## config.mk

```make
export PLATFORM = asap7
export DESIGN_NAME = itch_msg_parser_flat
export DESIGN_NICKNAME = d
export VERILOG_FILES = /design/src/rtl/itch_msg_parser_pkg.sv /design/src/rtl/itch_msg_parser_if.sv /design/src/rtl/itch_msg_parser.sv /design/src/flat_wrapper.sv
export SDC_FILE = /design/constraint.sdc
export NUM_CORES = 1
export LEC_CHECK = 0
export BUFFER_PORTS_ARGS = -buffer_cell BUFx2_ASAP7_75t_R
export CAP_MARGIN = 20
export CORE_MARGIN = 1
export CORE_UTILIZATION = 54
export CORNER = TC
export CTS_CLUSTER_SIZE = 40
export DETAILED_ROUTE_END_ITERATION = 8
export GPL_ROUTABILITY_DRIVEN = 0
export PLACE_DENSITY_LB_ADDON = 0.05
export SYNTH_ARGS = -nofsm -noshare
export SYNTH_HDL_FRONTEND = slang
export SYNTH_SLANG_ARGS = --single-unit
```

## constraint.sdc

```tcl
# times in ps, capacitances in fF
create_clock -name clkIn -period 530 [get_ports clkIn]
set_clock_uncertainty 15 [all_clocks]
set_input_delay 26.5 -clock clkIn [delete_from_list [all_inputs] [get_ports clkIn]]
set_output_delay 26.5 -clock clkIn [all_outputs]
set_load 1 [all_outputs]
```

## src/rtl/itch_msg_parser_pkg.sv

```systemverilog
// ITCH 5.0 message type codes, required lengths, field offsets and parser state types.
package itch_msg_parser_pkg;

  localparam logic [7:0] ITCH_ADD      = 8'h41;
  localparam logic [7:0] ITCH_ADD_MPID = 8'h46;
  localparam logic [7:0] ITCH_EXEC     = 8'h45;
  localparam logic [7:0] ITCH_DEL      = 8'h44;
  localparam logic [7:0] SIDE_BUY      = 8'h42;

  localparam logic [15:0] LEN_ADD      = 16'd36;
  localparam logic [15:0] LEN_ADD_MPID = 16'd40;
  localparam logic [15:0] LEN_EXEC     = 16'd31;
  localparam logic [15:0] LEN_DEL      = 16'd19;

  // Offsets are body byte indices, byte 0 being the message type.
  localparam logic [15:0] OFF_LOCATE_FIRST     = 16'd1;
  localparam logic [15:0] OFF_LOCATE_LAST      = 16'd2;
  localparam logic [15:0] OFF_REF_FIRST        = 16'd11;
  localparam logic [15:0] OFF_REF_LAST         = 16'd18;
  localparam logic [15:0] OFF_SIDE             = 16'd19;
  localparam logic [15:0] OFF_ADD_SHARES_FIRST = 16'd20;
  localparam logic [15:0] OFF_ADD_SHARES_LAST  = 16'd23;
  localparam logic [15:0] OFF_PRICE_FIRST      = 16'd32;
  localparam logic [15:0] OFF_PRICE_LAST       = 16'd35;
  localparam logic [15:0] OFF_EXEC_SHARES_FIRST = 16'd19;
  localparam logic [15:0] OFF_EXEC_SHARES_LAST  = 16'd22;

  typedef enum logic [1:0] {LEN_HI, LEN_LO, BODY, SKIP} parse_state_t;
  typedef enum logic [1:0] {DONE_NONE, DONE_ADD, DONE_EXEC, DONE_DEL} done_kind_t;

  function automatic logic is_add(input logic [7:0] t);
    return (t == ITCH_ADD) || (t == ITCH_ADD_MPID);
  endfunction

  function automatic logic is_supported(input logic [7:0] t);
    return is_add(t) || (t == ITCH_EXEC) || (t == ITCH_DEL);
  endfunction

  // Zero for unsupported types so they never count as too short.
  function automatic logic [15:0] req_len(input logic [7:0] t);
    case (t)
      ITCH_ADD:      return LEN_ADD;
      ITCH_ADD_MPID: return LEN_ADD_MPID;
      ITCH_EXEC:     return LEN_EXEC;
      ITCH_DEL:      return LEN_DEL;
      default:       return 16'd0;
    endcase
  endfunction

  function automatic done_kind_t kind_of(input logic [7:0] t);
    if (is_add(t)) return DONE_ADD;
    if (t == ITCH_EXEC) return DONE_EXEC;
    if (t == ITCH_DEL) return DONE_DEL;
    return DONE_NONE;
  endfunction

  function automatic logic in_range(input logic [15:0] idx, input logic [15:0] lo,
                                    input logic [15:0] hi);
    return (idx >= lo) && (idx <= hi);
  endfunction

endpackage

```

## src/rtl/itch_msg_parser_if.sv

```systemverilog
// Byte-stream input and decoded-message output bundle; master = feeder/consumer, slave = parser.
interface itch_msg_parser_if #(
  parameter int CNT_WIDTH  = 32,
  parameter int DROP_WIDTH = 16
);
  logic [7:0]            dataIn;
  logic                  dataValidIn;
  logic                  lastIn;
  logic                  addValidOut;
  logic                  delValidOut;
  logic                  execValidOut;
  logic [63:0]           refNumOut;
  logic [15:0]           locateOut;
  logic [31:0]           priceOut;
  logic [31:0]           sharesOut;
  logic                  buySellOut;
  logic [CNT_WIDTH-1:0]  msgCountOut;
  logic [DROP_WIDTH-1:0] dropCountOut;

  modport master (
    output dataIn, dataValidIn, lastIn,
    input  addValidOut, delValidOut, execValidOut, refNumOut, locateOut, priceOut,
           sharesOut, buySellOut, msgCountOut, dropCountOut
  );

  modport slave (
    input  dataIn, dataValidIn, lastIn,
    output addValidOut, delValidOut, execValidOut, refNumOut, locateOut, priceOut,
           sharesOut, buySellOut, msgCountOut, dropCountOut
  );
endinterface

```

## src/rtl/itch_msg_parser.sv

```systemverilog
// Length-prefixed ITCH 5.0 decoder for A/F/E/D; outputs register two edges after the final byte is
// sampled. No backpressure: one byte per valid cycle, back-to-back messages without bubbles.
module itch_msg_parser
  import itch_msg_parser_pkg::*;
#(
  parameter int CNT_WIDTH  = 32,
  parameter int DROP_WIDTH = 16
) (
  input logic              clkIn,
  input logic              rstIn,
  itch_msg_parser_if.slave bus
);

  parse_state_t state, state_nxt;
  logic [7:0]   len_hi, len_hi_nxt;
  logic [15:0]  len, len_nxt;
  logic [15:0]  idx, idx_nxt;
  logic [7:0]   cap_type, type_nxt;
  logic [15:0]  cap_locate, locate_nxt;
  logic [63:0]  cap_ref, ref_nxt;
  logic         cap_side, side_nxt;
  logic [31:0]  cap_shares, shares_nxt;
  logic [31:0]  cap_price, price_nxt;
  done_kind_t   done_q, done_nxt;
  logic         drop_inc;
  logic         last_body;
  logic [7:0]   cur_type;

  logic                  add_valid, del_valid, exec_valid, buy_sell;
  logic [63:0]           ref_num;
  logic [15:0]           locate;
  logic [31:0]           price, shares;
  logic [CNT_WIDTH-1:0]  msg_count;
  logic [DROP_WIDTH-1:0] drop_count;

  always_ff @(posedge clkIn or negedge rstIn) begin
    if (!rstIn) begin
      state      <= LEN_HI;
      len_hi     <= '0;
      len        <= '0;
      idx        <= '0;
      cap_type   <= '0;
      cap_locate <= '0;
      cap_ref    <= '0;
      cap_side   <= 1'b0;
      cap_shares <= '0;
      cap_price  <= '0;
      done_q     <= DONE_NONE;
    end else begin
      state      <= state_nxt;
      len_hi     <= len_hi_nxt;
      len        <= len_nxt;
      idx        <= idx_nxt;
      cap_type   <= type_nxt;
      cap_locate <= locate_nxt;
      cap_ref    <= ref_nxt;
      cap_side   <= side_nxt;
      cap_shares <= shares_nxt;
      cap_price  <= price_nxt;
      done_q     <= done_nxt;
    end
  end

  always_comb begin
    state_nxt  = state;
    len_hi_nxt = len_hi;
    len_nxt    = len;
    idx_nxt    = idx;
    type_nxt   = cap_type;
    locate_nxt = cap_locate;
    ref_nxt    = cap_ref;
    side_nxt   = cap_side;
    shares_nxt = cap_shares;
    price_nxt  = cap_price;
    done_nxt   = DONE_NONE;
    drop_inc   = 1'b0;
    last_body  = (idx == len - 16'd1);
    cur_type   = (idx == 16'd0) ? bus.dataIn : cap_type;

    if (bus.dataValidIn) begin
      unique case (state)
        LEN_HI: begin
          len_hi_nxt = bus.dataIn;
          if (bus.lastIn) drop_inc = 1'b1;
          else            state_nxt = LEN_LO;
        end
        LEN_LO: begin
          len_nxt    = {len_hi, bus.dataIn};
          idx_nxt    = '0;
          type_nxt   = '0;
          locate_nxt = '0;
          ref_nxt    = '0;
          side_nxt   = 1'b0;
          shares_nxt = '0;
          price_nxt  = '0;
          if ({len_hi, bus.dataIn} == 16'd0) begin
            state_nxt = LEN_HI;
          end else if (bus.lastIn) begin
            drop_inc  = 1'b1;
            state_nxt = LEN_HI;
          end else begin
            state_nxt = BODY;
          end
        end
        BODY, SKIP: begin
          idx_nxt = idx + 16'd1;
          if (state == BODY) begin
            if (idx == 16'd0) type_nxt = bus.dataIn;
            if (in_range(idx, OFF_LOCATE_FIRST, OFF_LOCATE_LAST))
              locate_nxt = {cap_locate[7:0], bus.dataIn};
            if (in_range(idx, OFF_REF_FIRST, OFF_REF_LAST))
              ref_nxt = {cap_ref[55:0], bus.dataIn};
            if (is_add(cur_type)) begin
              if (idx == OFF_SIDE) side_nxt = (bus.dataIn == SIDE_BUY);
              if (in_range(idx, OFF_ADD_SHARES_FIRST, OFF_ADD_SHARES_LAST))
                shares_nxt = {cap_shares[23:0], bus.dataIn};
              if (in_range(idx, OFF_PRICE_FIRST, OFF_PRICE_LAST))
                price_nxt = {cap_price[23:0], bus.dataIn};
            end else if (cur_type == ITCH_EXEC &&
                         in_range(idx, OFF_EXEC_SHARES_FIRST, OFF_EXEC_SHARES_LAST)) begin
              shares_nxt = {cap_shares[23:0], bus.dataIn};
            end
          end

          if (last_body) begin
            state_nxt = LEN_HI;
            if (state == BODY) begin
              if (len < req_len(cur_type)) drop_inc = 1'b1;
              else                         done_nxt = kind_of(cur_type);
            end
          end else if (bus.lastIn) begin
            drop_inc  = 1'b1;
            state_nxt = LEN_HI;
          end else if (state == BODY && idx == 16'd0 && !is_supported(bus.dataIn)) begin
            state_nxt = SKIP;
          end
        end
        default: state_nxt = LEN_HI;
      endcase
    end
  end

  // Captures stay intact for one edge after completion (next LEN_HI never touches them).
  always_ff @(posedge clkIn or negedge rstIn) begin
    if (!rstIn) begin
      add_valid  <= 1'b0;
      del_valid  <= 1'b0;
      exec_valid <= 1'b0;
      ref_num    <= '0;
      locate     <= '0;
      price      <= '0;
      shares     <= '0;
      buy_sell   <= 1'b0;
      msg_count  <= '0;
      drop_count <= '0;
    end else begin
      add_valid  <= (done_q == DONE_ADD);
      del_valid  <= (done_q == DONE_DEL);
      exec_valid <= (done_q == DONE_EXEC);
      if (done_q != DONE_NONE) begin
        ref_num   <= cap_ref;
        locate    <= cap_locate;
        price     <= (done_q == DONE_ADD) ? cap_price : 32'd0;
        shares    <= (done_q == DONE_DEL) ? 32'd0 : cap_shares;
        buy_sell  <= (done_q == DONE_ADD) ? cap_side : 1'b0;
        msg_count <= msg_count + 1'b1;
      end
      if (drop_inc && (drop_count != {DROP_WIDTH{1'b1}}))
        drop_count <= drop_count + 1'b1;
    end
  end

  assign bus.addValidOut  = add_valid;
  assign bus.delValidOut  = del_valid;
  assign bus.execValidOut = exec_valid;
  assign bus.refNumOut    = ref_num;
  assign bus.locateOut    = locate;
  assign bus.priceOut     = price;
  assign bus.sharesOut    = shares;
  assign bus.buySellOut   = buy_sell;
  assign bus.msgCountOut  = msg_count;
  assign bus.dropCountOut = drop_count;

endmodule

```

## src/flat_wrapper.sv

```systemverilog
// flat-port wrapper written by rule: the top's interface ports become plain ports
module itch_msg_parser_flat import itch_msg_parser_pkg::*;
#(
  parameter int CNT_WIDTH  = 32,
  parameter int DROP_WIDTH = 16
)
  (clkIn, rstIn, bus_dataIn, bus_dataValidIn, bus_lastIn, bus_addValidOut, bus_delValidOut, bus_execValidOut, bus_refNumOut, bus_locateOut, bus_priceOut, bus_sharesOut, bus_buySellOut, bus_msgCountOut, bus_dropCountOut);
  itch_msg_parser_if #(.CNT_WIDTH(CNT_WIDTH), .DROP_WIDTH(DROP_WIDTH)) bus_i ();
  input logic clkIn;
  input logic rstIn;
  input wire logic [$bits(bus_i.dataIn)-1:0] bus_dataIn;
  input wire logic [$bits(bus_i.dataValidIn)-1:0] bus_dataValidIn;
  input wire logic [$bits(bus_i.lastIn)-1:0] bus_lastIn;
  output wire logic [$bits(bus_i.addValidOut)-1:0] bus_addValidOut;
  output wire logic [$bits(bus_i.delValidOut)-1:0] bus_delValidOut;
  output wire logic [$bits(bus_i.execValidOut)-1:0] bus_execValidOut;
  output wire logic [$bits(bus_i.refNumOut)-1:0] bus_refNumOut;
  output wire logic [$bits(bus_i.locateOut)-1:0] bus_locateOut;
  output wire logic [$bits(bus_i.priceOut)-1:0] bus_priceOut;
  output wire logic [$bits(bus_i.sharesOut)-1:0] bus_sharesOut;
  output wire logic [$bits(bus_i.buySellOut)-1:0] bus_buySellOut;
  output wire logic [$bits(bus_i.msgCountOut)-1:0] bus_msgCountOut;
  output wire logic [$bits(bus_i.dropCountOut)-1:0] bus_dropCountOut;
  assign bus_i.dataIn = bus_dataIn;
  assign bus_i.dataValidIn = bus_dataValidIn;
  assign bus_i.lastIn = bus_lastIn;
  assign bus_addValidOut = bus_i.addValidOut;
  assign bus_delValidOut = bus_i.delValidOut;
  assign bus_execValidOut = bus_i.execValidOut;
  assign bus_refNumOut = bus_i.refNumOut;
  assign bus_locateOut = bus_i.locateOut;
  assign bus_priceOut = bus_i.priceOut;
  assign bus_sharesOut = bus_i.sharesOut;
  assign bus_buySellOut = bus_i.buySellOut;
  assign bus_msgCountOut = bus_i.msgCountOut;
  assign bus_dropCountOut = bus_i.dropCountOut;
  itch_msg_parser #(.CNT_WIDTH(CNT_WIDTH), .DROP_WIDTH(DROP_WIDTH)) u_core (.clkIn(clkIn), .rstIn(rstIn), .bus(bus_i));
endmodule
```

## asap7_excerpts/config.mk

```make
# Excerpt of asap7/config.mk
# A value set with ?= is a default, which the design's own settings replace.
export DONT_USE_CELLS          = *x1p*_ASAP7* *xp*_ASAP7*
export DONT_USE_CELLS          += SDF* ICG*
export IO_PLACER_H             ?= M4
export IO_PLACER_V             ?= M5
export PLACE_DENSITY ?= 0.60
export MIN_ROUTING_LAYER       ?= M2
export MIN_CLK_ROUTING_LAYER   ?= M4
export MAX_ROUTING_LAYER       ?= M7
```

## asap7_excerpts/tech.lef

```lef
# Excerpt of asap7/lef/asap7_tech_1x_201209.lef
LAYER M1
  TYPE ROUTING ;
  DIRECTION VERTICAL ;
  PITCH 0.036 ;
  WIDTH 0.018 ;
END M1
LAYER M2
  TYPE ROUTING ;
  DIRECTION HORIZONTAL ;
  WIDTH 0.018 ;
  PITCH 0.045 0.036 ;
END M2
LAYER M3
  TYPE ROUTING ;
  DIRECTION VERTICAL ;
  PITCH 0.036 ;
  WIDTH 0.018 ;
END M3
LAYER M4
  TYPE ROUTING ;
  DIRECTION HORIZONTAL ;
  PITCH 0.048 ;
  WIDTH 0.024 ;
END M4
LAYER M5
  TYPE ROUTING ;
  DIRECTION VERTICAL ;
  PITCH 0.048 ;
  WIDTH 0.024 ;
END M5
LAYER M6
  TYPE ROUTING ;
  DIRECTION HORIZONTAL ;
  PITCH 0.064 ;
  WIDTH 0.032 ;
END M6
LAYER M7
  TYPE ROUTING ;
  DIRECTION VERTICAL ;
  PITCH 0.064 ;
  WIDTH 0.032 ;
  TYPE ROUTING ;
  DIRECTION VERTICAL ;
END M7
# Excerpt of asap7/lef/asap7sc7p5t_28_R_1x_220121a.lef
SITE asap7sc7p5t
  CLASS CORE ;
  SIZE 0.054 BY 0.270 ;
END asap7sc7p5t
```

## asap7_excerpts/setRC.tcl

```tcl
# Excerpt of asap7/setRC.tcl
# Resistance in kohm and capacitance in fF, per um of wire. Final timing uses extracted values instead.
set_layer_rc -layer M2 -resistance 4.62311E-02 -capacitance 1.84542E-01
set_layer_rc -layer M3 -resistance 3.63251E-02 -capacitance 1.53955E-01
set_layer_rc -layer M4 -resistance 2.03083E-02 -capacitance 1.89434E-01
set_layer_rc -layer M5 -resistance 1.93005E-02 -capacitance 1.71593E-01
set_layer_rc -layer M6 -resistance 1.18619E-02 -capacitance 1.76146E-01
set_layer_rc -layer M7 -resistance 1.25311E-02 -capacitance 1.47030E-01
set_wire_rc -signal -resistance 3.23151E-02 -capacitance 1.73323E-01
set_wire_rc -clock -resistance 5.13971E-02 -capacitance 1.44549E-01
```

## asap7_excerpts/cells.lib

```liberty
/* An excerpt, not the whole library; the values are those that the flow read. Cells: for some kinds
   of gate, the type with the most instances after synthesis of run 1. It also covers part of the
   worst setup path after synthesis of run 1. Delay tables are given for some arcs of that path.
   Where several tables fit an arc's edges, the slowest sets its delay; tables that set no delay on
   this path are left out. All files have the units and conditions of the first. Other cells,
   attributes and tables are omitted. */
/* asap7/lib/NLDM/asap7sc7p5t_INVBUF_RVT_TT_nldm_220122.lib.gz */
library (asap7sc7p5t_INVBUF_RVT_TT_nldm_211120) {
  delay_model : table_lookup;
  capacitive_load_unit (1,ff);
  leakage_power_unit : "1pW";
  time_unit : "1ps";
  voltage_unit : "1V";
  nom_temperature : 25;
  nom_voltage : 0.7;
  operating_conditions (PVT_0P7V_25C) {
    process : 1;
    temperature : 25;
    voltage : 0.7;
  }
  cell (INVx1_ASAP7_75t_R) {
    area : 0.04374;
    leakage_power () {
      value : 51.1588;
    }
    pin (Y) {
      direction : output;
      function : "!A";
      max_capacitance : 46.08;
    }
    pin (A) {
      direction : input;
      capacitance : 0.619928;
    }
  }
}
/* asap7/lib/NLDM/asap7sc7p5t_OA_RVT_TT_nldm_211120.lib.gz */
library (asap7sc7p5t_OA_RVT_TT_nldm_211120) {
  cell (OAI21x1_ASAP7_75t_R) {
    area : 0.11664;
    leakage_power () {
      value : 140.085;
    }
    pin (Y) {
      direction : output;
      function : "(!A1 * !A2) + (!B)";
      max_capacitance : 46.08;
    }
    pin (A1) {
      direction : input;
      capacitance : 1.1124;
    }
    pin (A2) {
      direction : input;
      capacitance : 0.952497;
    }
    pin (B) {
      direction : input;
      capacitance : 1.25069;
    }
  }
}
/* asap7/lib/NLDM/asap7sc7p5t_SEQ_RVT_TT_nldm_220123.lib */
library (asap7sc7p5t_SEQ_RVT_TT_nldm_220123) {
  cell (DFFASRHQNx1_ASAP7_75t_R) {
    area : 0.37908;
    leakage_power () {
      value : 288.555;
    }
    pin (QN) {
      direction : output;
      function : "IQN";
      max_capacitance : 46.08;
    }
    pin (CLK) {
      direction : input;
      capacitance : 0.462899;
    }
    pin (D) {
      direction : input;
      capacitance : 0.561679;
    }
    pin (RESETN) {
      direction : input;
      capacitance : 0.73979;
    }
    pin (SETN) {
      direction : input;
      capacitance : 1.07945;
    }
    ff (IQN,IQNN) {
      clear : "!SETN";
      clocked_on : "CLK";
      next_state : "!D";
      preset : "!RESETN";
    }
  }
}
/* asap7/lib/NLDM/asap7sc7p5t_SIMPLE_RVT_TT_nldm_211120.lib.gz */
library (asap7sc7p5t_SIMPLE_RVT_TT_nldm_211120) {
  lu_table_template (delay_template_7x7_x1) {
    variable_1 : input_net_transition;
    variable_2 : total_output_net_capacitance;
  }
  cell (NAND2x1_ASAP7_75t_R) {
    area : 0.08748;
    leakage_power () {
      value : 91.2355;
    }
    pin (Y) {
      direction : output;
      function : "(!A) + (!B)";
      max_capacitance : 46.08;
    }
    pin (A) {
      direction : input;
      capacitance : 0.990183;
    }
    pin (B) {
      direction : input;
      capacitance : 0.990331;
    }
  }
  cell (OR2x2_ASAP7_75t_R) {
    area : 0.08748;
    pin (Y) {
      direction : output;
      function : "(A) + (B)";
      max_capacitance : 92.16;
      timing () {
        related_pin : "B";
        timing_sense : positive_unate;
        timing_type : combinational;
        cell_fall (delay_template_7x7_x1) {
          index_1 ("5, 10, 20, 40, 80, 160, 320");
          index_2 ("1.44, 2.88, 5.76, 11.52, 23.04, 46.08, 92.16");
          values ( \
            "22.7402, 26.1801, 31.8515, 41.8772, 60.9155, 98.477, 173.418", \
            "24.0987, 27.5225, 33.2169, 43.2571, 62.3079, 99.8879, 174.817", \
            "27.3217, 30.7461, 36.4453, 46.491, 65.5452, 103.114, 178.033", \
            "33.2661, 36.7419, 42.4701, 52.54, 71.5134, 109.112, 184.046", \
            "41.655, 45.286, 51.1951, 61.4608, 80.6826, 118.15, 193.069", \
            "53.1033, 57.0376, 63.2255, 73.6393, 92.5639, 130.781, 205.428", \
            "68.0405, 72.4828, 79.3239, 90.0236, 109.318, 146.76, 221.716" \
          );
        }
      }
    }
    pin (A) {
      direction : input;
      capacitance : 0.506717;
    }
    pin (B) {
      direction : input;
      capacitance : 0.520764;
    }
  }
  cell (OR3x1_ASAP7_75t_R) {
    area : 0.08748;
    leakage_power () {
      value : 98.7865;
    }
    pin (Y) {
      direction : output;
      function : "(A) + (B) + (C)";
      max_capacitance : 46.08;
    }
    pin (A) {
      direction : input;
      capacitance : 0.591509;
    }
    pin (B) {
      direction : input;
      capacitance : 0.553062;
    }
    pin (C) {
      direction : input;
      capacitance : 0.553348;
    }
  }
  cell (XNOR2x2_ASAP7_75t_R) {
    area : 0.16038;
    pin (Y) {
      direction : output;
      function : "(A * B) + (!A * !B)";
      max_capacitance : 92.16;
      timing () {
        related_pin : "B";
        timing_sense : negative_unate;
        timing_type : combinational;
        when : "!A";
        cell_rise (delay_template_7x7_x1) {
          index_1 ("5, 10, 20, 40, 80, 160, 320");
          index_2 ("1.44, 2.88, 5.76, 11.52, 23.04, 46.08, 92.16");
          values ( \
            "28.2009, 31.5034, 37.5101, 49.0756, 71.9245, 117.524, 208.631", \
            "29.7374, 33.0178, 39.0257, 50.5758, 73.4686, 119.048, 210.176", \
            "32.7222, 36.0274, 42.0367, 53.5888, 76.4557, 122.054, 213.177", \
            "37.669, 40.9712, 46.978, 58.5278, 81.3783, 126.973, 218.096", \
            "44.5061, 47.8157, 53.7842, 65.2982, 88.2336, 133.836, 224.96", \
            "53.7529, 57.0743, 63.1054, 74.6642, 97.5038, 143.118, 234.351", \
            "66.361, 69.7337, 75.8047, 87.4162, 110.3, 156.066, 247.003" \
          );
        }
      }
    }
    pin (A) {
      direction : input;
      capacitance : 0.972655;
    }
    pin (B) {
      direction : input;
      capacitance : 0.940348;
    }
  }
}
```

# Cells and area after synthesis of run 1, for the excerpt's cell types
# cell n total_area_um2
set synth_cell_usage {}
lappend synth_cell_usage {DFFASRHQNx1 393 148.978}
lappend synth_cell_usage {INVx1 230 10.060}
lappend synth_cell_usage {OR3x1 146 12.772}
lappend synth_cell_usage {OAI21x1 132 15.396}
lappend synth_cell_usage {NAND2x1 130 11.372}
lappend synth_cell_usage {XNOR2x2 58 9.302}
lappend synth_cell_usage {OR2x2 14 1.225}
lappend synth_cell_usage {{other types (25)} 576 56.498}
lappend synth_cell_usage {total 1679 265.604}

# Worst setup path after synthesis of run 1, arc by arc
# No wires, ideal clock.
dict set report synth_launch {
  path_kind {register to register}
  launch_clock_arrival_ps 0.0
}
# cell pins edges in_slew_ps fanout load_fF cell_delay_ps
set synth_path_arcs {}
lappend synth_path_arcs {DFFASRHQNx1 CLK->QN rise->fall 0.0 5 4.03 70.8}
lappend synth_path_arcs {AO211x2 A1->Y fall->fall 45.4 4 2.41 33.4}
lappend synth_path_arcs {OR5x1 E->Y fall->fall 14.5 4 2.89 59.2}
lappend synth_path_arcs {OR4x1 C->Y fall->fall 31.6 4 2.91 52.1}
lappend synth_path_arcs {OR4x1 D->Y fall->fall 29.1 3 2.34 49.3}
lappend synth_path_arcs {OR3x1 C->Y fall->fall 25.4 4 2.81 41.4}
lappend synth_path_arcs {OR3x1 C->Y fall->fall 26.0 4 2.81 41.5}
lappend synth_path_arcs {OR3x1 C->Y fall->fall 26.0 5 3.32 43.4}
lappend synth_path_arcs {OR5x1 E->Y fall->fall 29.2 2 1.36 53.9}
lappend synth_path_arcs {OR2x2 B->Y fall->fall 21.2 4 2.91 31.2}
lappend synth_path_arcs {OR3x1 C->Y fall->fall 16.3 2 1.31 33.3}
lappend synth_path_arcs {XNOR2x2 B->Y fall->rise 16.5 1 0.56 29.7}
dict set report synth_capture {
  arrival_ps 539.1
  required_time_ps 496.2
  setup_slack_ps -43.0
}

==> results.toml, run 1 <==
[finish]
fill_cells = 2539
fin_cells = 2489
drive_gt1_share_pct = 27.0
diodes = 0
area_growth_pct = 18.3
layout_common_cells = "DFFASRHQNx1 (393), TIEHIx1 (393), BUFx2 (257)"
nNetsFinal = 2325

[worst_setup_path]
cp.depth = 11
path_buf_inv = 0
start_kind = "flop"
crit_type = "flop to flop"
crit_chain = "AO211x2 -> OR5x1 -> OR4x1 -> OR4x1 -> OR3x1 -> OR3x1 -> OR3x1 -> OR5x1 -> OR2x2 -> OR3x1 -> XNOR2x2"
crit_family = "simple AND/OR/NAND/NOR gates"
end_kind = "flop"
cp_slowest_stage_delay_ps = 64
worst_ep_required_time_ps = 585
cpMostUsedCell = "OR3x1"
reg2reg_depth = 11
crit_fanout = 4
critPathSlowestCell = "DFFASRHQNx1"
arrival_ps = 578

[floorplan]
start_util_pct = 54.9
die_h_um = 24.2
row_count = 81
io_pins = 208
die_w_um = 24.2
core-area_um2 = 484
dieArea_um2 = 585

[clock_tree]
cts_root_buf = "BUFx8"
clock_sinks = 393
clock_latency_ps = 96
cts_max_path_buffers = 3
h-tree-depth = 1
cts_buffers = 22
cts.reportedPaths.clkPinSlew_ps = 21
tritoncts = "built"

[timing]
final-setup-viol-count = 0
hold_violations = 0
relSlewSlack_pct = 19.1
grt_setup_unrepaired = "true"
period_minus_slack_ps = 522
fin_crit_sh_pct = 98.6
worst_pin_slew_ps = 259
report.final.slew_viol_count = 0
clock.fmax_mhz = 1910

[grt]
overflow = 0
grtUsageTotal_pct = 10.8
grt_max_degree = 114
grt_pass1_vias = 15700
grt_pass1_wl_mm = 8.41

[route]
routed.top_layer = "M5"
wirelength_mm = 5.32
vias = 17600
first_pass_iters = 4
first_iter_violations = 483
wl_m4_um = 557
wire_per_inst_um = 2.14
drc = 0
antenna_left = 0
viasPerCell = 7.09
wl_m2_mm = 1.99
wl_m3_mm = 2.63

[synth]
synthDistinctLibCells = 32
yosysWarnings = 1
syn_area_um2 = 266
netlist_instances = 1679
ys_ff_latch = 393
synth_area_per_cell_um2 = 0.158
synth-seq-area-share_pct = 56.1

[min_path]
hold_path_depth = 5
hp-class = "input port to flop"

[job]
max_cap_violations = 0

[power]
ir_worst_vdd_v = 0.00442
p_per_area_nw_per_um2 = 6830
p_total_w = 0.00215
p_leak_nw = 241

[placement]
dp_hpwl_mm = 3.63
portBuffers = 207
dp_cells = 2398

[status]
outcome = "finished clean"
==> stage by stage <==
stage               setup slack (ps)  util [%]  hold WS [ps]  setup TNS, ps  cell area [um^2]
finish                          7.65      64.9          2.78              0               314
global route                   -3.78      64.9         0.263          -3.78               314
CTS                             3.52      64.8          1.83              0               314
detailed placement             -2.00      62.2          38.8          -3.33               301
global placement                2.75      62.2          39.4              0               301
floorplan                      -33.8         -         -9.66          -83.3               283
==> metal layers <==
layer,up-vias,track usage (%)
M1,6385,-
M2,9989,27.6
M3,1117,21.8
M4,153,2.03
M5,0,2.10
M6,0,0
M7,-,0
==> synthesized netlist by cell type (all sizes together) <==
library cell,count,area [um^2]
AO32,7,0.816
AO21,68,5.95
AND2,49,4.29
OR2,14,1.22
AO22,4,0.525
NOR2,62,5.42
OA21,94,9.59
AOI21,8,0.933
OA22,1,0.146
OR5,4,0.467
NAND3,2,0.321
AO211,1,0.233
AND5,8,0.933
DFFASRHQN,393,149
OR3,146,12.8
OA33,1,0.146
INV,230,10.1
MAJ,1,0.131
AND3,40,3.50
OR4,12,1.22
AND4,25,2.55
BUF,98,7.14
NAND2,130,11.4
OA211,42,4.90
OAI22,33,4.81
AOI22,1,0.146
AOI211,1,0.175
XOR2,12,1.92
OAI21,132,15.4
TIEHI,1,0.0437
XNOR2,59,9.48
==> sequential cells by signal (all words and copies together) (netlist names), 2 cells and up <==
register                 count
u_core.bus.dropCountOut     16
u_core.bus.locateOut        16
u_core.bus.msgCountOut      32
u_core.bus.priceOut         32
u_core.bus.refNumOut        64
u_core.bus.sharesOut        32
u_core.cap_locate           16
u_core.cap_price            32
u_core.cap_ref              64
u_core.cap_shares           32
u_core.cap_type              8
u_core.done_q                2
u_core.idx                  16
u_core.len                  16
u_core.len_hi                8
u_core.state                 2
==> cell type report <==
cell class                 count  area [um^2]  share of cell area, %
sequential                   393          149                   47.4
multi-input combinational    957         99.4                   31.6
timing repair buffer         316         24.9                   7.93
tie                          393         17.2                   5.47
inverter                     230         10.1                   3.21
clock buffer                  35         8.62                   2.74
tap                          162         4.72                   1.50
clock inverter                 3        0.233                 0.0743
==> kinds of logic (layout without fill, tap and decap cells) <==
logic type	after synthesis	after routing	synth area share [%]
AO/OA/AOI/OAI	393	393	16.5
XOR/XNOR	71	71	4.29
adder cells (fa/ha/maj)	1	1	0.0494
buffers and inverters	328	584	6.48
flip-flops	393	393	56.1
other	1	393	0.0165
AND/OR/NAND/NOR	492	492	16.6
==> worst register-to-register path, stage delays in order (launching register included) <==
cell and delay (ps):
DFFASRHQNx1 64, AO211x2 32, OR5x1 47, OR4x1 44, OR4x1 44, OR3x1 34
OR3x1 41, OR3x1 36, OR5x1 49, OR2x2 32, OR3x1 33, XNOR2x2 30
==> power breakdown <==
group          internal, W  leakage, nW  total (W)  switching, W
Clock             0.000338         13.4   0.000633      0.000295
Sequential        0.000735         57.3   0.000869      0.000134
Combinational     0.000287          170   0.000643      0.000357
Total              0.00136          241    0.00215      0.000786
==> path summary, 6_finish.rpt <==
path	start	endpoint	slack [ps]
max	u_core.done_q[1]$_DFF_PN0_	u_core.bus.msgCountOut[30]$_DFFE_PN0P_	8
max reg2reg	u_core.done_q[1]$_DFF_PN0_	u_core.bus.msgCountOut[30]$_DFFE_PN0P_	8
min	bus_dataIn[6]	u_core.cap_type[6]$_DFFE_PN0P_	3
min in group asynchronous	rstIn	u_core.bus.msgCountOut[31]$_DFFE_PN0P_	8
max in group asynchronous	rstIn	u_core.bus.priceOut[20]$_DFFE_PN0P_	394
min reg2reg	u_core.bus.sharesOut[0]$_DFFE_PN0P_	u_core.bus.sharesOut[0]$_DFFE_PN0P_	41
==> repair_timing <==
item / CTS / global route
setup buffers: 1 / 5
hold buffers: 46 / 1
cloned: 0 / 0
pin swaps: 1 / 3
setup endpoints to repair: 2 / 7
hold endpoints to repair: 176 / 1
(Power assumes the default switching activity.)
==> run 2: changes to the inputs <==
--- a/config.mk
+++ b/config.mk
@@ -7,8 +7,8 @@
 export LEC_CHECK = 0
 export BUFFER_PORTS_ARGS = -buffer_cell BUFx2_ASAP7_75t_R
 export CAP_MARGIN = 20
-export CORE_MARGIN = 1
-export CORE_UTILIZATION = 54
+export CORE_MARGIN = 0.5
+export CORE_UTILIZATION = 50
 export CORNER = TC
 export CTS_CLUSTER_SIZE = 40
 export DETAILED_ROUTE_END_ITERATION = 8
==> results.toml, run 2 (synthesis results as in run 1) <==
[status]
outcome = "finished with violations"
violations = "negative hold slack"

[power]
p_leak_nw = 240
p_int_w = 0.00136
p_per_area_nw_per_um2 = 6840
seq_power_share_pct = 40.5
p_total_w = 0.00215
p_comb_share_pct = 30.0
clkPwrFrac_pct = 29.5
switchingPower_w = 0.000792
swShare_pct = 36.8
ir_worst_vdd_v = 0.00279

[clock_tree]
cts_buffers = 22
cts_max_path_buffers = 3
cts_root_buf = "BUFx8"
cts.reportedPaths.clkPinSlew_ps = 18
h-tree-depth = 1
clock_sinks = 393
tritoncts = "built"
clock_latency_ps = 95

[job]
max_cap_violations = 0

[timing]
period_minus_slack_ps = 520
clock.fmax_mhz = 1920
report.final.slew_viol_count = 0
final-setup-viol-count = 0
worst_pin_slew_ps = 242
hold_violations = 9
hold_slack_ps = -5.65
grt_setup_unrepaired = "true"
fin_crit_sh_pct = 98.1
relSlewSlack_pct = 24.3

[grt]
grt_max_degree = 129
grt_pass1_wl_mm = 8.32
grt_pass1_vias = 15800
overflow = 0
grtUsageTotal_pct = 10.9

[route]
vias = 17500
drc = 0
antenna_left = 0
wire_per_inst_um = 2.11
wirelength_mm = 5.28
viasPerCell = 7.01
first_pass_iters = 4
first_iter_violations = 425

[worst_setup_path]
startpoint = "u_core.done_q[1]$_DFF_PN0_"
crit_type = "flop to flop"
reg2reg_slack_ps = 10
arrival_ps = 580
end_kind = "flop"
r2r_start = "u_core.done_q[1]$_DFF_PN0_"
crit_fanout = 4
worst_ep_required_time_ps = 590
start_kind = "flop"

[floorplan]
die_w_um = 24.0
dieArea_um2 = 578
io_pins = 208
row_count = 85
core-area_um2 = 528
die_h_um = 24.0
start_util_pct = 50.3

[finish]
ff_latch_area_um2 = 149
final_util_pct = 59.5
layout_common_cells = "DFFASRHQNx1 (393), TIEHIx1 (393), BUFx2 (259)"
diodes = 0
multiInputGateArea_um2 = 99.4
nNetsFinal = 2325
area_growth_pct = 18.3
drive_gt1_share_pct = 27.1
fill_cells = 2877

[placement]
dp_hpwl_mm = 3.59
portBuffers = 207

[min_path]
hp-class = "input port to async pin"
## run 2: worst max-delay path, cell delays in order (launching register included)
cell and delay (ps):
DFFASRHQNx1 64, AO211x2 32, OR5x1 46, OR4x1 45, OR4x1 46, OR3x1 35
OR3x1 36, OR3x1 33, OR5x1 52, OR2x2 32, OR3x1 33, XNOR2x2 31
## run 2: stage by stage
step	instances	setup WS, ps	instance area [um^2]	setup TNS (ps)	hold slack (ps)
2_1_floorplan	2071	-33.8	283	-83.3	-9.66
3_3_place_gp	2409	2.03	302	0	29.7
3_5_place_dp	2409	-2.74	302	-4.45	27.7
4_1_cts	2498	3.91	314	0	1.73
5_1_grt	2499	-3.80	314	-3.80	2.34
6_report	2499	10.0	314	0	-5.65
## run 2: routing by layer
metal / global-route usage, % / vias up / share of wire, % / routed length (um)
M6: 0 / 0 / 0 / 0
M4: 2.08 / 178 / 9.0 / 473
M1: - / 6387 / - / -
M5: 2.04 / 0 / 3.0 / 157
M2: 27.6 / 9935 / 39 / 2050
M3: 21.9 / 1014 / 49 / 2590
M7: 0 / - / 0 / 0
## run 2: power by group through the flow
stage / Sequential [W] / Clock [W] / Combinational [W]
finish: 0.000871 / 0.000634 / 0.000644
global placement: 0.000885 / 0 / 0.000619
floorplan: 0.000870 / 0 / 0.000517
detailed placement: 0.000886 / 0 / 0.000625
CTS: 0.000872 / 0.000642 / 0.000642
global route: 0.000881 / 0.000664 / 0.000675
## run 2: path summary, 6_finish.rpt
check,to,cells past startpoint
min in group clkIn,u_core.cap_type[6]$_DFFE_PN0P_,5
min reg2reg,u_core.bus.sharesOut[20]$_DFFE_PN0P_,1
max in group asynchronous,u_core.bus.sharesOut[13]$_DFFE_PN0P_,5
max reg2reg,u_core.bus.msgCountOut[30]$_DFFE_PN0P_,11
max,u_core.bus.msgCountOut[30]$_DFFE_PN0P_,11
min,u_core.bus.priceOut[22]$_DFFE_PN0P_,5
## run 2: final cells by class
type,instances,area share (%)
clock buffers,35,2.71
multi-input cells,957,31.6
inverters,230,3.21
tie cells,393,5.47
well taps,170,1.58
repair buffers,316,7.86
flip-flops and latches,393,47.4
clock inverters,5,0.135
## run 2: what timing repair did
item / in CTS / in global routing
pin swaps: 1 / 1
setup endpoints to repair: 2 / 2
setup buffers: 1 / 1
hold buffers: 48 / 0
endpoints found under the hold margin: 140 / 0
==> run 3: changes to the inputs <==
--- a/config.mk
+++ b/config.mk
@@ -7,13 +7,15 @@
 export LEC_CHECK = 0
 export BUFFER_PORTS_ARGS = -buffer_cell BUFx2_ASAP7_75t_R
 export CAP_MARGIN = 20
+export CELL_PAD_IN_SITES_DETAIL_PLACEMENT = 0
+export CELL_PAD_IN_SITES_GLOBAL_PLACEMENT = 1
 export CORE_MARGIN = 0.5
-export CORE_UTILIZATION = 50
+export CORE_UTILIZATION = 44
 export CORNER = TC
 export CTS_CLUSTER_SIZE = 40
 export DETAILED_ROUTE_END_ITERATION = 8
 export GPL_ROUTABILITY_DRIVEN = 0
-export PLACE_DENSITY_LB_ADDON = 0.05
+export PLACE_DENSITY_LB_ADDON = 0.1
 export SYNTH_ARGS = -nofsm -noshare
 export SYNTH_HDL_FRONTEND = slang
 export SYNTH_SLANG_ARGS = --single-unit
==> results.toml, run 3 (synthesis results as in run 1) <==
[worst_setup_path]
crit_fanout = 5
crit_type = "flop to flop"
worst_ep_required_time_ps = 591
end_kind = "flop"
reg2reg_depth = 11
start_kind = "flop"
startpoint = "u_core.bus.msgCountOut[1]$_DFFE_PN0P_"
reg2reg_slack_ps = 5
r2r_start = "u_core.bus.msgCountOut[1]$_DFFE_PN0P_"
r2r-end = "u_core.bus.msgCountOut[30]$_DFFE_PN0P_"
arrival_ps = 586
crit_end = "u_core.bus.msgCountOut[30]$_DFFE_PN0P_"

[route]
drc = 0
viasPerCell = 7.08
first_iter_violations = 438
antenna_left = 0
first_pass_iters = 6
vias = 17800
wire_per_inst_um = 2.23
wirelength_mm = 5.60
wl_m4_um = 421
wl_m3_mm = 2.74
wl_m2_mm = 2.29

[floorplan]
core-area_um2 = 596
dieArea_um2 = 654
die_h_um = 25.6
io_pins = 208
row_count = 90
start_util_pct = 44.6
die_w_um = 25.6

[min_path]
hp-class = "input port to flop"

[finish]
multiInputGateArea_um2 = 99.4
final_util_pct = 53.0
nNetsFinal = 2329
layout_common_cells = "DFFASRHQNx1 (393), TIEHIx1 (393), BUFx2 (259)"
fill_cells = 3257
area_growth_pct = 18.8
drive_gt1_share_pct = 27.2
diodes = 0
fin_cells = 2512
ff_latch_area_um2 = 149

[placement]
dp_hpwl_mm = 3.77
dp_cells = 2418
portBuffers = 207
pre_cts_ws_ps = -4.35

[power]
clkPwrFrac_pct = 30.1
switchingPower_w = 0.000804
p_per_area_nw_per_um2 = 6890
swShare_pct = 37.0
p_comb_share_pct = 29.8
ir_worst_vdd_v = 0.00308
p_int_w = 0.00137
p_leak_nw = 241
seq_power_share_pct = 40.1

[timing]
hold_slack_ps = 5.74
worst_pin_slew_ps = 212
fin_crit_sh_pct = 99.0
hold_violations = 0
relSlewSlack_pct = 33.6
grt_setup_unrepaired = "true"
report.final.slew_viol_count = 0
period_minus_slack_ps = 525
layout_setup_ws_ps = 5.17
clock.fmax_mhz = 1910
final-setup-viol-count = 0

[clock_tree]
cts_buffers = 23
tritoncts = "built"
clock_sinks = 393
clock_latency_ps = 97
cts_root_buf = "BUFx8"
cts_max_path_buffers = 3
h-tree-depth = 1
cts.reportedPaths.clkPinSlew_ps = 17

[grt]
overflow = 0
grt_pass1_wl_mm = 8.61
grtUsageTotal_pct = 10.2
grt_max_degree = 87
grt_pass1_vias = 15500

[status]
outcome = "finished clean"

[job]
max_cap_violations = 0
## run 3: power by group through the flow
stage                     logic [W]  registers, W  clock network [W]
after global placement     0.000624      0.000885                  0
after detailed placement   0.000628      0.000886                  0
after global routing       0.000681      0.000880           0.000690
after floorplan            0.000517      0.000870                  0
after CTS                  0.000645      0.000873           0.000664
final                      0.000648      0.000871           0.000656
## run 3: worst max-delay path, stage by stage (launching register included)
cell         delay (ps)
DFFASRHQNx1          64
AO211x2              33
OR5x1                47
OR4x1                43
OR4x1                44
OR3x1                33
OR3x1                32
OR3x2                43
OR5x1                54
OR2x2                32
OR3x1                33
XNOR2x2              31
## run 3: layer usage
layer  part of all wire (%)  up-vias  track usage (%)
M7                        0        -                0
M4                      7.5      161             1.79
M5                      2.6        0             1.65
M6                        0        0                0
M1                        -     6395                -
M2                       41    10300             26.8
M3                       49      899             20.1
## run 3: final cells by class
cell class	instances	area share, %
Multi-Input combinational cell	957	31.5
Tie cell	393	5.45
Tap cell	180	1.66
Timing Repair Buffer	319	8.05
Inverter	230	3.19
Sequential cell	393	47.2
Clock buffer	34	2.76
Clock inverter	6	0.176
## run 3: how the worst min path moves through the flow
stage / start / to / slack, ps / depth (start not counted)
floorplan: rstIn / u_core.bus.addValidOut$_DFF_PN0_ / -10 / 0
global placement: rstIn / u_core.bus.refNumOut[20]$_DFFE_PN0P_ / 29 / 1
detailed placement: rstIn / u_core.bus.refNumOut[17]$_DFFE_PN0P_ / 31 / 1
CTS: bus_dataIn[6] / u_core.len[6]$_DFFE_PN0P_ / 1 / 5
global route: bus_dataIn[0] / u_core.cap_ref[0]$_DFFE_PN0P_ / 0.8 / 4
finish: bus_dataIn[0] / u_core.cap_ref[0]$_DFFE_PN0P_ / 6 / 4
## run 3: what timing repair did
action,in CTS,in global routing
setup buffers,1,1
pin swaps,1,1
endpoints found under the hold margin,175,7
setup endpoints to repair,2,5
hold buffers,49,2
## run 3: per-stage QoR
stage                     cell area (um^2)  power, W  TNS [ps]
after global placement                 302   0.00151         0
final                                  316   0.00217         0
after floorplan                        283   0.00139     -83.3
after detailed placement               302   0.00151     -8.24
after global routing                   316   0.00225     -3.77
after CTS                              315   0.00218         0
